File: src/rtl/csa_pipe.sv
// Pipelined carry-skip adder with a valid/ready handshake on both sides.
// Optional subtract mode is enabled by defining CSA_PIPE_SUB_EN, which adds the 'sub' input.
module csa_pipe #(
    parameter int WIDTH  = 32,
    parameter int BLK    = 4,
    parameter int STAGES = 2
) (
    input  logic             clk,
    input  logic             rst_n,
    input  logic             in_valid,
    output logic             in_ready,
    input  logic [WIDTH-1:0] a,
    input  logic [WIDTH-1:0] b,
    input  logic             cin,
`ifdef CSA_PIPE_SUB_EN
    input  logic             sub,
`endif
    output logic             out_valid,
    input  logic             out_ready,
    output logic [WIDTH-1:0] sum,
    output logic             cout,
    output logic             ovf
);

    localparam int NB   = WIDTH / BLK;
    localparam int BPS  = (STAGES > 0) ? NB / STAGES : 1;
    localparam int LAST = (STAGES > 0) ? STAGES - 1 : 0;

    if (WIDTH % BLK != 0) begin : g_err_blk
        $error("csa_pipe: WIDTH must be a multiple of BLK");
    end
    if (STAGES < 1) begin : g_err_stages_low
        $error("csa_pipe: STAGES must be at least 1");
    end else if (STAGES > NB || NB % STAGES != 0) begin : g_err_stages_split
        $error("csa_pipe: STAGES must evenly divide the number of skip blocks");
    end

    logic             r_valid [STAGES];
    logic [WIDTH-1:0] r_a     [STAGES];
    logic [WIDTH-1:0] r_b     [STAGES];
    logic [WIDTH-1:0] r_sum   [STAGES];
    logic             r_carry [STAGES];
    logic [WIDTH-1:0] n_sum   [STAGES];
    logic             n_carry [STAGES];
    logic [WIDTH-1:0] b_eff;
    logic             c_first;
    logic             advance;

`ifdef CSA_PIPE_SUB_EN
    assign b_eff   = sub ? ~b : b;
    assign c_first = sub ? 1'b1 : cin;
`else
    assign b_eff   = b;
    assign c_first = cin;
`endif

    // Each stage ripples through its own slice of skip blocks; a fully propagating
    // block forwards its incoming carry directly instead of the rippled one.
    always_comb begin
        logic [WIDTH-1:0] sa;
        logic [WIDTH-1:0] sb;
        logic [WIDTH-1:0] ss;
        logic             c;
        logic             bc;
        logic             prop;
        int               src;
        sa   = '0;
        sb   = '0;
        ss   = '0;
        c    = 1'b0;
        bc   = 1'b0;
        prop = 1'b0;
        src  = 0;
        for (int k = 0; k < STAGES; k++) begin
            src = (k == 0) ? 0 : k - 1;
            sa  = (k == 0) ? a       : r_a[src];
            sb  = (k == 0) ? b_eff   : r_b[src];
            ss  = (k == 0) ? '0      : r_sum[src];
            c   = (k == 0) ? c_first : r_carry[src];
            for (int j = 0; j < BPS; j++) begin
                bc   = c;
                prop = 1'b1;
                for (int i = 0; i < BLK; i++) begin
                    ss[(k * BPS + j) * BLK + i] = sa[(k * BPS + j) * BLK + i]
                                                ^ sb[(k * BPS + j) * BLK + i] ^ c;
                    c = (sa[(k * BPS + j) * BLK + i] & sb[(k * BPS + j) * BLK + i])
                      | (c & (sa[(k * BPS + j) * BLK + i] ^ sb[(k * BPS + j) * BLK + i]));
                    prop = prop & (sa[(k * BPS + j) * BLK + i] ^ sb[(k * BPS + j) * BLK + i]);
                end
                if (prop) begin
                    c = bc;
                end
            end
            n_sum[k]   = ss;
            n_carry[k] = c;
        end
    end

    // Whole pipeline moves together; a stalled output freezes every stage.
    always_ff @(posedge clk) begin
        if (!rst_n) begin
            for (int k = 0; k < STAGES; k++) begin
                r_valid[k] <= 1'b0;
                r_a[k]     <= '0;
                r_b[k]     <= '0;
                r_sum[k]   <= '0;
                r_carry[k] <= 1'b0;
            end
        end else if (advance) begin
            r_valid[0] <= in_valid;
            r_a[0]     <= a;
            r_b[0]     <= b_eff;
            r_sum[0]   <= n_sum[0];
            r_carry[0] <= n_carry[0];
            for (int k = 1; k < STAGES; k++) begin
                r_valid[k] <= r_valid[k-1];
                r_a[k]     <= r_a[k-1];
                r_b[k]     <= r_b[k-1];
                r_sum[k]   <= n_sum[k];
                r_carry[k] <= n_carry[k];
            end
        end
    end

    assign advance   = !out_valid || out_ready;
    assign in_ready  = advance || !rst_n;
    assign out_valid = r_valid[LAST];
    assign sum       = r_sum[LAST];
    assign cout      = r_carry[LAST];
    assign ovf       = (r_a[LAST][WIDTH-1] == r_b[LAST][WIDTH-1])
                    && (r_sum[LAST][WIDTH-1] != r_a[LAST][WIDTH-1]);

endmodule

File: config.mk
export PLATFORM = ihp-sg13g2
export DESIGN_NAME = csa_pipe
export DESIGN_NICKNAME = d
export VERILOG_FILES = /design/src/rtl/csa_pipe.sv
export SDC_FILE = /design/constraint.sdc
export NUM_CORES = 1
export LEC_CHECK = 0
export BUFFER_PORTS_ARGS = -buffer_cell sg13g2_buf_2
export CAP_MARGIN = 20
export CORE_MARGIN = 20
export CORE_UTILIZATION = 60
export CTS_CLUSTER_DIAMETER = 120
export DETAILED_ROUTE_END_ITERATION = 10
export GPL_ROUTABILITY_DRIVEN = 0
export MAX_ROUTING_LAYER = Metal4
export PLACE_DENSITY = 0.94
export SYNTH_ARGS = -nofsm -noshare
export SYNTH_HDL_FRONTEND = slang
export SYNTH_SLANG_ARGS = --single-unit
File: constraint.sdc
create_clock -name clk -period 3.6 [get_ports clk]
set_clock_uncertainty 0.2 [all_clocks]
set_input_delay 0.54 -clock clk [delete_from_list [all_inputs] [get_ports clk]]
set_output_delay 0.54 -clock clk [all_outputs]
set_load 0.02 [all_outputs]
==> flow_metrics.tcl <==
set metrics [dict create \
    run_status "finished, violations left" \
    drt-vias-per-instance 5.65 \
    first_pass_grt_wire_length_mm 26.9 \
    cts-buffers-inserted 17 \
    failed_checks "fanout limit" \
    synth.distinct_cells 29 \
    fp.dieH_um 159 \
    f_max_mhz 441 \
    worstHoldStart "r_sum[0][54]" \
    tightestPinTransition_ns 0.351 \
    regToRegSetupSlack_ns 1.52 \
    detail_route.iter0.violations 258 \
    detailroute.via_count 4256 \
    top_usage_layer "Metal2" \
    instance_count_along_the_most_critical_hold_path 2 \
    worst-endpoint-arrival_ns 2.26 \
    grt_max_degree 17 \
    detail_route.drc_violations 0 \
    p_per_area_nw_per_um2 221 \
    layout.core_utilization_pct 77.2 \
    metal2_usage_pct 24.2 \
    detailedRoute.firstPassIterationCount 5 \
    cts_h_tree_lvls 4 \
    final.period_utilization_pct 63.0 \
    yosysSeqAreaShare_pct 49.4 \
    n_tap_cell 0 \
    wl_mm 16.8 \
    core.rowCount 30 \
    post_drt_antenna_nets 0 \
    timing.setup.tns_ns 0 \
    fraction_of_final_layout_cells_sized_beyond_drive_strength_1_pct 16.3 \
    die_x_um 159 \
    r2r_end "r_carry[0][1]" \
    cts_resized 0 \
    final_period_minus_worst_setup_slack_ns 2.27 \
    clk-insertion-delay-late_ns 0.33 \
    timing.final.setup_violations 0 \
    drv_fanout 1 \
    ys.flop_type "sg13g2_dfrbpq_1" \
    fp.coreArea_sq_um 13500 \
    critical_path.startpoint_type "primary input" \
    synth_area_sq_um 8530 \
    synth.avg_cell_area_sq_um 15.6 \
    grtUsagemetal4_pct 0.338 \
    holdCritPathClass "flip-flop to flip-flop" \
    globalRoute.totalOverflow 0 \
    yosys_register_bits 86 \
    rsz0062_at_grt "no" \
    start_util_pct 63.2 \
    hold_buffer_count_at_cts 0 \
    holdPathEnd "r_sum[0][54]" \
    cts_setup_buffers 0 \
    cellLeakagePower_uw 0.256 \
    grt_util_all_layers_pct 12.6 \
    cts-root-to-sink-buffers 2 \
    area_growth_pct 22.2 \
    cts.clk_slew.worst_paths_ns 0.03 \
    crit_path_max_fanout 6 \
    port_buffers 104 \
    antenna_found_initial 0 \
    r2r_cells 10 \
    drv_cap 0 \
    criticalPathCategory "primary input to flip-flop" \
    num-nets-final 814 \
    num_io_pins 105 \
    timing.critical_path.required_ns 3.59 \
    final_max_slew_viol_count 0 \
    ys.warnings.count 1 \
    antennaDiodeCount 0 \
    grt_util_metal3_pct 13.0 \
    clockRootBuffer "sg13g2_buf_4" \
    cts_tree "done" \
    finalHoldViolations 0 \
    number_of_global_route_vias_before_repair 4256 \
    worst_ir_drop_on_vdd_uv 2350 \
    floorplan.die_area_sq_um 25300 \
    worst_r2r_startpoint "r_b[0][19]" \
    timing.slew.headroom_pct 86.0 \
    number_of_cells_produced_by_synthesis 546 \
    clock_sink_count 86 \
    endpoint_kind "flip-flop" \
    routed_length_per_instance_um 22.4 \
    dp_hpwl_mm 13.4 \
]
-- metal layers --
layer	share of wire (%)	wire length, um
Metal3	40	6750
Metal5	0	0
Metal4	5.9	992
Metal2	54	9090
-- synthesized netlist by cell type, types with 9 or more instances --
master	count	area, sq um
sg13g2_buf_1	25	181
sg13g2_xnor2_1	49	711
sg13g2_nor2_1	29	210
sg13g2_a22oi_1	85	922
sg13g2_nand3_1	9	81.6
sg13g2_dfrbpq_1	86	4210
sg13g2_and2_1	13	118
sg13g2_nor3_1	10	90.7
sg13g2_nand2b_1	9	81.6
sg13g2_nand2_1	30	218
sg13g2_inv_1	88	479
sg13g2_a21oi_1	18	163
sg13g2_o21ai_1	34	308
-- through the flow --
| step | instance area (sq um) | hold slack, ns | power, uW | worst slack, ns | instances |
|---|---|---|---|---|---|
| 4_1_cts | 10400 | 0.0875 | 2310 | 1.37 | 753 |
| 2_1_floorplan | 9140 | 0.0628 | 1620 | 1.33 | 631 |
| 5_1_grt | 10400 | 0.0984 | 2380 | 1.21 | 753 |
| 3_5_place_dp | 9970 | 0.0779 | 1720 | 1.03 | 726 |
| 3_3_place_gp | 9970 | 0.0746 | 1700 | 1.13 | 726 |
| 6_report | 10400 | 0.0885 | 2300 | 1.33 | 753 |
-- worst max-delay path by stage --
| stage | from | to | depth (start not counted) |
|---|---|---|---|
| 3_3_place_gp | b[0] | r_sum[0][15] | 12 |
| 5_1_grt | b[0] | r_sum[0][15] | 12 |
| 4_1_cts | b[0] | r_sum[0][15] | 12 |
| 3_5_place_dp | b[0] | r_sum[0][15] | 12 |
| 6_report | b[0] | r_sum[0][15] | 12 |
| 2_1_floorplan | b[3] | r_sum[0][15] | 13 |
-- layout make-up --
cell class              instances  area [sq um]
flip-flops and latches         86          4210
multi-input cells             335          3510
fillers                       577          3080
repair buffers                131          1140
tie cells                      86           624
inverters                      88           479
clock buffers                  17           392
clock inverters                10          54.4
-- layout by cell type, fill, tap and decap left out, types with 27 or more instances in the layout --
cell type        synthesis  final
sg13g2_a22oi_1          85     85
sg13g2_buf_1            25     27
sg13g2_buf_2             7    104
sg13g2_dfrbpq_1         86     86
sg13g2_inv_1            88     98
sg13g2_nand2_1          30     30
sg13g2_nor2_1           29     29
sg13g2_o21ai_1          34     34
sg13g2_tiehi             1     86
sg13g2_xnor2_1          49     49
-- logic make-up after synthesis --
kind of cell              share of synthesized area [%]
xor gates and xnor gates                           9.71
and+or+nand+nor                                    12.9
AOI/OAI and AO/OA                                  18.6
DFF                                                49.4
buffers and inverters                              9.28
other                                            0.0852
-- critical path, stage by stage --
cell,delay (ns)
sg13g2_buf_2,0.08
sg13g2_a21oi_1,0.06
sg13g2_or3_1,0.18
sg13g2_a22oi_1,0.12
sg13g2_a22oi_1,0.24
sg13g2_nor3_2,0.19
sg13g2_nor4_1,0.09
sg13g2_o21ai_1,0.21
sg13g2_a221oi_1,0.12
sg13g2_or4_1,0.25
sg13g2_xnor2_1,0.10
sg13g2_o21ai_1,0.08
-- registers in the layout (all words and copies together) (netlist names) --
signal	flops
r_valid	2
r_b	17
r_sum	48
r_a	17
r_carry	2
-- report_power, final --
group | internal, uW | switching [uW] | total [uW]
registers | 1390 | 41.6 | 1430
clock network | 343 | 244 | 587
logic | 120 | 159 | 279
No activity file was read; power rests on OpenSTA's default activity.
